==> src/rtl/t_toggle_monitor.sv <==
// t_toggle_monitor: synchronises the toggle input T_in, counts its rising edges modulo MOD, measures rise-to-rise period and flags a stalled source
// Ports:
//   Clock        system clock, rising edge
//   Reset        asynchronous active-high reset
//   T_in         asynchronous toggle input
//   En           count enable (gates Count and Tc only)
//   Clr          synchronous clear, highest priority
//   Count        modulo-MOD rise count
//   Tc           one-cycle terminal-count pulse
//   Period       cycles between the last two rises (saturating)
//   Period_valid Period is a genuine rise-to-rise measurement (RUN state)
//   Stall        no rise seen for TIMEOUT cycles
module t_toggle_monitor #(
  parameter int WIDTH   = 4,
  parameter int MOD     = 10,
  parameter int PW      = 8,
  parameter int TIMEOUT = 16
) (
  input  logic             Clock,
  input  logic             Reset,
  input  logic             T_in,
  input  logic             En,
  input  logic             Clr,
  output logic [WIDTH-1:0] Count,
  output logic             Tc,
  output logic [PW-1:0]    Period,
  output logic             Period_valid,
  output logic             Stall
);
  typedef enum logic [1:0] {IDLE, ARMED, RUN, STALL} state_t;
  localparam logic [WIDTH-1:0] LAST = WIDTH'(MOD - 1);
  localparam logic [PW-1:0] TO_LAST = PW'(TIMEOUT - 1);
  state_t state;
  logic s0, s1, prev;
  logic [PW-1:0] g, g_inc;
  logic rise, timeout;
  assign rise = s1 & ~prev;
  assign g_inc = (g == '1) ? g : g + PW'(1);
  // G counts completed rise-free cycles, so reaching TIMEOUT-1 here means the next edge is the TIMEOUT-th
  assign timeout = (g == TO_LAST) & ~rise;
  always_ff @(posedge Clock or posedge Reset) begin
    if (Reset) begin
      s0 <= 1'b0;
      s1 <= 1'b0;
      prev <= 1'b0;
      Count <= '0;
      Tc <= 1'b0;
      g <= '0;
      Period <= '0;
      Period_valid <= 1'b0;
      Stall <= 1'b0;
      state <= IDLE;
    end else begin
      s0 <= T_in;
      s1 <= s0;
      prev <= s1;
      if (Clr) begin
        Count <= '0;
        Tc <= 1'b0;
        g <= '0;
        Period <= '0;
        Period_valid <= 1'b0;
        Stall <= 1'b0;
        state <= IDLE;
      end else begin
        Tc <= rise & En & (Count == LAST);
        if (rise & En) Count <= (Count == LAST) ? '0 : Count + WIDTH'(1);
        g <= rise ? '0 : g_inc;
        if (rise) Period <= g_inc;
        case (state)
          IDLE: if (rise) state <= ARMED;
          ARMED:
            if (rise) begin
              state <= RUN;
              Period_valid <= 1'b1;
            end else if (timeout) begin
              state <= STALL;
              Stall <= 1'b1;
            end
          RUN:
            if (timeout) begin
              state <= STALL;
              Period_valid <= 1'b0;
              Stall <= 1'b1;
            end
          STALL:
            if (rise) begin
              state <= ARMED;
              Stall <= 1'b0;
            end
          default: state <= IDLE;
        endcase
      end
    end
  end
endmodule

==> config.mk <==
export PLATFORM = ihp-sg13g2
export DESIGN_NAME = t_toggle_monitor
export DESIGN_NICKNAME = d
export VERILOG_FILES = /design/src/rtl/t_toggle_monitor.sv
export SDC_FILE = /design/constraint.sdc
export NUM_CORES = 1
export LEC_CHECK = 0
export BUFFER_PORTS_ARGS = -buffer_cell sg13g2_buf_2
export CAP_MARGIN = 20
export CORE_MARGIN = 18
export CORE_UTILIZATION = 60
export CTS_BUF_LIST = sg13g2_buf_2
export DETAILED_ROUTE_END_ITERATION = 10
export PLACE_DENSITY = 0.86
export SETUP_SLACK_MARGIN = 0.4
export SYNTH_ARGS = -nofsm -noshare
export SYNTH_HDL_FRONTEND = slang
export SYNTH_SLANG_ARGS = --single-unit
==> constraint.sdc <==
create_clock -name Clock -period 2.2 [get_ports Clock]
set_input_delay 0.22 -clock Clock [delete_from_list [all_inputs] [get_ports Clock]]
set_output_delay 0.22 -clock Clock [all_outputs]
set_load 0.02 [all_outputs]
After elaboration in Yosys (flattened, before gate mapping):

Cells that the tools add are included.

* add/subtract/negate cells: 2
* $mul: 0
* divide/modulo/power cells: 0
* $lt $le $gt $ge: 0
* eq/ne operators: 11
* shift operators: 0
* mux-type cells: 23
* bitwise operators: 6
* reduce and logical (&&, ||, !) cells: 8

Operators with widths (count)
* $mux W8: 5
* $mux W4: 3
* $ne A3 B3 Y1 const B: 4
* $add A8 B1 Y8 const B: 1
* $eq A8 B4 Y1 const B: 1
* $eq A8 B8 Y1 const B: 1
* $mux W1: 8
* $mux W2: 4
* $pmux W2 S3: 1
* $reduce_and A3 Y1: 2
* $add A4 B1 Y4 const B: 1
* $and A1 B1 Y1: 4
* $eq A2 B2 Y1 const B: 2
* $eq A4 B4 Y1 const B: 1
* $reduce_bool A2 Y1: 2
* $reduce_bool A4 Y1: 1
* $ne A3 B1 Y1 const B: 1
* $pmux W1 S3: 1
* $reduce_bool A3 Y1: 1
* $eq A2 B1 Y1 const B: 1
* $logic_not A2 Y1: 1
* $not A1 Y1: 2
* $pmux W1 S2: 1
* $reduce_or A2 Y1: 1

* bits in registers: 28
* latch bits: 0
* bits in writable memories: 0
* bits in read-only memories: 0
* output and inout port bits: 15
* logic and storage cells: 60
* memories: 0

Logic depth before layout (Yosys ltp):

Gate-level depths: netlist of run 1.

* depth after elaboration: 8
* gate-level depth with buffers: 5
* mapped depth without buffers: 4

Least setup slack after synthesis of run 1:

No wires, ideal clock.

* kind: reg-to-reg
* start point: reg g[0]
* end point: reg Stall
* library setup time: 0.138 ns
* arrival: 0.761 ns
* data required time: 2.062 ns
* setup slack: 1.301 ns
* stages on the path, launching flop included: 6
* path buffers: 1
* cell sequence: dfrbpq_1 -> and4_1 -> buf_8 -> and2_1 -> nand3_1 -> a221oi_1

* longest elaborated chain between the ends: 6

Ends and longest elaborated chain
* start: declaration: line 35 `logic [PW-1:0] g, g_inc;`
* start signal: assignment: line 68 `g <= rise ? '0 : g_inc;`
* $eq A8 B4 Y1 (*): line 40 `assign timeout = (g == TO_LAST) & ~rise;`
* $and A1 B1 Y1 (*): line 40
* $mux W1 (*)
* $mux W1
* $pmux W1 S3 (*)
* $mux W1 (*)
* end signal: assignment: line 51 `Stall <= 1'b0;`
* end signal: assignment: line 63 `Stall <= 1'b0;`
* end signal: assignment: line 78 `Stall <= 1'b1;`
* end: declaration: line 28 `output logic Stall`

Every way passes the cells marked *; elsewhere a longest branch is shown, timed or not. The select of a mux whose other input is x is not followed.
A chain may end at the register's enable or synchronous reset.

Worst setup path in the final report of run 1:

Same ends and word-level chain as after synthesis.

==> results of run 1 <==
-- placed cells by master, fill, tap and decap left out, types with 3 or more instances in the layout --
cell	instances
dfrbpq_1	28
and2_1	7
nor2_1	11
o21ai_1	8
nand4_1	3
xor2_1	4
buf_2	24
inv_1	5
nand2_1	10
nor2b_1	5
a21oi_1	13
nand3_1	8
buf_1	8
and4_1	3
nor3_1	3
nand2b_1	3
-- layer usage --
layer / track usage / vias up / routed length (um)
Metal1: - / 524 / -
Metal2: 0.163 / 461 / 2000
Metal3: 0.0874 / 32 / 1500
Metal4: 0.00156 / 0 / 139
Metal5: 0 / - / 0
-- metrics by stage --
step                      cell area [sq um]   util  hold WS (ns)  total power, mW  cells
after CTS                              2550  0.681        0.0802            0.899    156
after global routing                   2550  0.681        0.0501            0.922    156
final                                  2550  0.681        0.0855            0.894    156
after global placement                 2510  0.669         0.187            0.765    151
after detailed placement               2510  0.669         0.184            0.767    151
after floorplan                        2320      -         0.184            0.748    128
-- synthesized netlist by cell type --
master / number
nor2b_2: 1
a221oi_1: 2
or3_1: 1
a21o_1: 2
or2_1: 1
buf_8: 1
a21oi_1: 13
nor4_1: 2
nor2b_1: 5
nand4_1: 3
nor2_1: 11
nand2_1: 10
nand2b_1: 3
nand3b_1: 2
and2_1: 7
and3_1: 1
buf_1: 2
buf_2: 1
inv_1: 5
and4_1: 3
xnor2_1: 1
xor2_1: 4
nor3_1: 3
o21ai_1: 8
dfrbpq_1: 28
nand3_1: 8
-- logic make-up (layout without fill, tap and decap cells) --
family / count (synthesis) / count (layout) / share of synthesized area
and+or+nand+nor: 61 / 61 / 0.241
xor gates and xnor gates: 5 / 5 / 0.0313
AOI/OAI and AO/OA: 25 / 25 / 0.105
buffers and inverters: 9 / 37 / 0.0320
DFF: 28 / 28 / 0.591
-- registers in the layout (all words and copies together) (netlist names) --
name	count
s1	1
Stall	1
prev	1
Count	4
Tc	1
s0	1
Period	8
state	2
g	8
Period_valid	1
-- final timing paths --
path                                     start           endpoint  slack, ns  cells after the start
worst max-delay path            g[0]$_DFF_PP0_  Stall$_DFFE_PP0P_       1.07                      5
worst min-delay path                      T_in       s0$_DFF_PP0_       0.09                      1
worst max register to register  g[0]$_DFF_PP0_  Stall$_DFFE_PP0P_       1.07                      5
min in group asynchronous                Reset     prev$_DFF_PP0_       0.35                      2
max in group asynchronous                Reset     g[1]$_DFF_PP0_       1.33                      4
worst min register to register    s0$_DFF_PP0_       s1$_DFF_PP0_       0.20                      0
-- critical path, delay by kind of cell, from the launching register on --
family,cells,cell delay [ns]
AOI/OAI and AO/OA,1,0.13
buffers and inverters,1,0.16
and+or+nand+nor,3,0.44
DFF,1,0.26
-- cell type report --
class                      count  area (sq um)
clock buffer                   5          45.4
fill                         179          1190
inverter                       5          27.2
multi-input combinational     91           876
sequential                    28          1370
timing repair buffer          27           230
-- where the power goes --
part	internal (mW)	switching (mW)	total, mW
registers	0.697	0.00870	0.706
logic	0.0181	0.0289	0.0471
clock network	0.0457	0.0951	0.141
==> qor.txt, run 1 <==
share of cells above drive strength 1: 0.160
largest net degree at the start of global routing: 9
final hold vios: 0
wire length per cell: 23.3 um
worst stage delay on the critical path: 0.26 ns
die area: 9650 sq um
number of nets in the layout: 163
crit path launch type: flop
max-fanout violation count: 0
Slew HR: 0.911
Power Density: 350 nW/um^2
Clock Latency Late Sink: 0.21 ns
Max Transition Viols Final: 0
CP max FO: 7
ranking of synthesized cells by area: dfrbpq_1, a21oi_1, nor2_1, nand2_1, nand3_1
WS Path Type: flop to flop
area share of the largest cell type after synthesis: 0.591
placement-stage worst setup slack: 1.10 ns
post-CTS setup buffer count: 0
die width: 98.2 um
Distinct cells, synth: 26
Leak: 86.4 nW
CTS tree: done
vias in the first global route: 998
Core Area: 3740 sq um
actual transition at the worst max-transition pin: 0.223 ns
total track usage: 0.0605
H-tree depth: 2
HP Class: primary input to flop
Synth Register Bits: 28
cell area after synthesis: 2320 sq um
Synth Warn #: 1
DRC: 0
Seq/Total Area, Yosys: 0.591
n_taps: 0
Via density: 6.52
DP HPWL: 2850 um
clock sinks: 28
final setup TNS: 0 ns
Rows: 16
status: finished, final reports clean
initial antenna violation count: 0
part of the cycle the worst path needs: 0.512
Post-CTS Hold Fix Bufs: 0
crit path max-delay cell type: dfrbpq_1
CP Cell Sequence: and4_1, buf_1, and2_1, nand3_1, a221oi_1
Clock Path Buffers: 2
n_diodes: 0
Initial Util: 0.620
Vias: 1017
syn avg cell area: 18.1 sq um
largest area contributor in the netlist: dfrbpq_1
Layout Skew: 0.00448 ns
I/O pin cnt: 20
clock root buffer: buf_2
IO buf count: 19
Final WS setup: 1.07 ns
final setup violating endpoints: 0
CTS buffer count: 5
Die Height: 98.2 um
GP Congestion: 0.471
Synth Instances: 128
first-pass GRT wire length: 6090 um
minimum clock period after layout: 1.13 ns
starting DRC count in detailed routing: 116
drt first pass iters: 4
total gr overflow: 0
CP Capture Type: flop
Total Wirelength: 3640 um
Worst EP arrival: 1.21 ns
Post-CTS Resized: 0
RSZ-0062 raised after global routing: false
DRT antenna net count: 0
Max Cap Viol: 0
IR drop worst, VDD: 1.94 mV
Syn Nets: 133
fmax: 888 MHz
Clock Pin Slew Worst Setup and Hold Paths: 0.07 ns
CP required: 2.28 ns
area grow syn2layout: 9.84%
(Power assumes the default switching activity.)
==> run 2, diff against run 1 <==
--- a/config.mk
+++ b/config.mk
@@ -7,11 +7,12 @@
 export LEC_CHECK = 0
 export BUFFER_PORTS_ARGS = -buffer_cell sg13g2_buf_2
 export CAP_MARGIN = 20
+export CORE_ASPECT_RATIO = 1.1
 export CORE_MARGIN = 18
-export CORE_UTILIZATION = 60
+export CORE_UTILIZATION = 52
 export CTS_BUF_LIST = sg13g2_buf_2
 export DETAILED_ROUTE_END_ITERATION = 10
-export PLACE_DENSITY = 0.86
+export PLACE_DENSITY = 0.79
 export SETUP_SLACK_MARGIN = 0.4
 export SYNTH_ARGS = -nofsm -noshare
 export SYNTH_HDL_FRONTEND = slang
==> constraint.sdc (replaced) <==
create_clock -name Clock -period 0.9 [get_ports Clock]
set_input_delay 0.09 -clock Clock [delete_from_list [all_inputs] [get_ports Clock]]
set_output_delay 0.09 -clock Clock [all_outputs]
set_load 0.02 [all_outputs]
==> run 2 against run 1 <==
Net effect: the flow now finishes with violations (negative setup slack); largest power group unchanged; core utilization grew 7.2 points; clock skew grew 0.0067 ns; setup slack lost 1.1 ns; highest routed layer unchanged; total power grew to 2.6 times the previous value; sequential share of layout area shrank 10 points; cell area grew 27%; critical path type unchanged; first-iteration DRC count grew 15%; non-clock buffer count grew 39; wire length grew 28%; global-route usage grew 0.39 points; hold slack lost 0.055 ns.
==> qor.txt, run 2 (synthesis results as in run 1) <==
status: finished with violations (was finished, final reports clean)
failing checks: negative setup slack
clock share of power: 0.180 (was 0.158)
actual transition at the worst max-transition pin: 0.208 ns (was 0.223 ns)
Vias: 1212 (was 1017)
starting DRC count in detailed routing: 133 (was 116)
Total Wirelength: 4660 um (was 3640 um)
drt first pass iters: 4 (unchanged)
wire length per cell: 23.5 um (was 23.3 um)
HP Class: primary input to flop (unchanged)
Sequential Power Share: 0.745 (was 0.790)
GP Congestion: 0.470 (was 0.471)
IR drop worst, VDD: 14.8 mV (was 1.94 mV)
RSZ-0062 raised after global routing: true (was false)
total gr overflow: 0 (unchanged)
DP HPWL: 2920 um (was 2850 um)
Worst EP arrival: 1.01 ns (was 1.21 ns)
largest net degree at the start of global routing: 9 (unchanged)
Sw Ratio: 0.152 (was 0.149)
CTS tree: done (unchanged)
Metal2 Routed Length: 2420 um (was 2000 um)
crit path launch type: flop (unchanged)
Comb pwr share: 0.075 (was 0.053)
Core Area: 4310 sq um (was 3740 sq um)
reg-to-reg slack, setup: -0.03 ns (was 1.07 ns)
Clock Path Buffers: 2 (unchanged)
clock root buffer: buf_2 (unchanged)
Metal3 wire length: 1770 um (was 1500 um)
die width: 99.7 um (was 98.2 um)
Final WS setup: -0.0273 ns (was 1.07 ns)
vias in the first global route: 1116 (was 998)
first-pass GRT wire length: 7170 um (was 6090 um)
minimum clock period after layout: 0.927 ns (was 1.13 ns)
CP required: 0.98 ns (was 2.28 ns)
Max Transition Viols Final: 0 (unchanged)
placement-stage worst setup slack: -0.0728 ns (was 1.10 ns)
most frequent cells in the layout: buf_1, buf_2, dfrbpq_2 (was dfrbpq_1, buf_2, a21oi_1)
n_taps: 0 (unchanged)
Top Registers: Period (8), g (8), Count (4) (unchanged)
fillers: 165 (was 179)
n_diodes: 0 (unchanged)
Post-CTS Hold Fix Bufs: 1 (was 0)
WS Path Type: flop to flop (unchanged)
most common cell after layout, fill and taps aside: buf_1 (was dfrbpq_1)
Rows: 18 (was 16)
I/O pin cnt: 20 (unchanged)
Clock Pin Slew Worst Setup and Hold Paths: 0.08 ns (was 0.07 ns)
initial antenna violation count: 0 (unchanged)
Final Cell Area: 3250 sq um (was 2550 sq um)
Slew HR: 0.917 (was 0.911)
Initial Util: 0.539 (was 0.620)
share of cells above drive strength 1: 0.389 (was 0.160)
DRT antenna net count: 0 (unchanged)
Max Cap Viol: 0 (unchanged)
clock sinks: 28 (unchanged)
Internal: 1.97 mW (was 761 uW)
H-tree depth: 2 (unchanged)
max-fanout violation count: 0 (unchanged)
CTS buffer count: 5 (unchanged)
fmax: 1080 MHz (was 888 MHz)
Leak: 97.4 nW (was 86.4 nW)
Placed Area: 2610 sq um (was 2510 sq um)
Power Density: 717 nW/um^2 (was 350 nW/um^2)
area grow syn2layout: 39.8% (was 9.84%)
die area: 10600 sq um (was 9650 sq um)
Psw: 353 uW (was 133 uW)
IO buf count: 19 (unchanged)
Clock Latency Late Sink: 0.21 ns (about the same)
Via density: 6.12 (was 6.52)
total track usage: 0.0643 (was 0.0605)
CP Capture Type: flop (unchanged)
final hold vios: 0 (unchanged)
Routed Metal4 length: 465 um (was 139 um)
DRC: 0 (unchanged)
part of the cycle the worst path needs: 1.03 (was 0.512)
number of nets in the layout: 202 (was 163)
Die Height: 106 um (was 98.2 um)
Layout Skew: 0.0112 ns (was 0.00448 ns)
CP max FO: 6 (was 7)
final setup violating endpoints: 8 (was 0)
[run 2: changes by cell type in the layout (fill, tap and decap cells not counted), moves of 16 or more]
| cell | before | now |
|---|---|---|
| buf_1 | 8 | 33 |
| buf_8 | 0 | 16 |
| dfrbpq_2 | 0 | 19 |
| dfrbpq_1 | 28 | 9 |
[run 2: final timing paths]
check | start | cells after the start | end
min in group asynchronous | Reset | 2 | Period[3]$_DFFE_PP0P_
max reg2reg | g[0]$_DFF_PP0_ | 4 | state[0]$_DFFE_PP0P_
min reg2reg | s0$_DFF_PP0_ | 0 | s1$_DFF_PP0_
max | g[0]$_DFF_PP0_ | 4 | state[0]$_DFFE_PP0P_
min | Clr | 2 | Period[5]$_DFFE_PP0P_
max in group asynchronous | Reset | 3 | g[7]$_DFF_PP0_
[run 2: area by class of cell]
class	instances	area (sq um)	area share
inverter	5	32.7	0.0101
multi-input combinational	91	956	0.295
sequential	28	1410	0.433
timing repair buffer	66	778	0.240
clock buffer	8	72.6	0.0224
[run 2: what timing repair did]
action / 4_1_cts / 5_1_grt
gates resized for setup: 41 / 16
hold endpoints to repair: 1 / 1
gates cloned: 0 / 0
setup buffers: 18 / 8
endpoints found under the setup margin: 40 / 40
pin swaps: 7 / 10
[run 2: stage by stage]
stage | utilization | total power [mW] | TNS (ns) | hold slack (ns) | cells
6_report | 0.753 | 2.33 | -0.0734 | 0.0308 | 198
2_1_floorplan | - | 1.84 | 0 | 0.122 | 128
3_3_place_gp | 0.605 | 1.88 | 0 | 0.182 | 163
3_5_place_dp | 0.605 | 1.89 | -0.208 | 0.181 | 163
5_1_grt | 0.753 | 2.40 | -0.913 | 0.00237 | 198
4_1_cts | 0.725 | 2.33 | -0.00732 | 0.0100 | 190
[run 2: metal layers]
layer,global-route usage,vias to the layer above,share of wire
Metal1,-,604,-
Metal2,0.186,536,0.52
Metal3,0.0840,72,0.38
Metal4,0,0,0.10
Metal5,0,-,0
[run 2: worst max-delay path, cell delays in order (launching register included)]
cell and delay, ns:
dfrbpq_2 0.21, and4_2 0.23, buf_1 0.09, nand4_1 0.14, a21oi_1 0.13
[run 2: power by group through the flow]
stage	registers (mW)	logic, mW	clock network (mW)
finish	1.73	0.174	0.420
floorplan	1.77	0.0697	0
detailed placement	1.76	0.128	0
global route	1.73	0.188	0.485
CTS	1.73	0.168	0.431
global placement	1.76	0.126	0
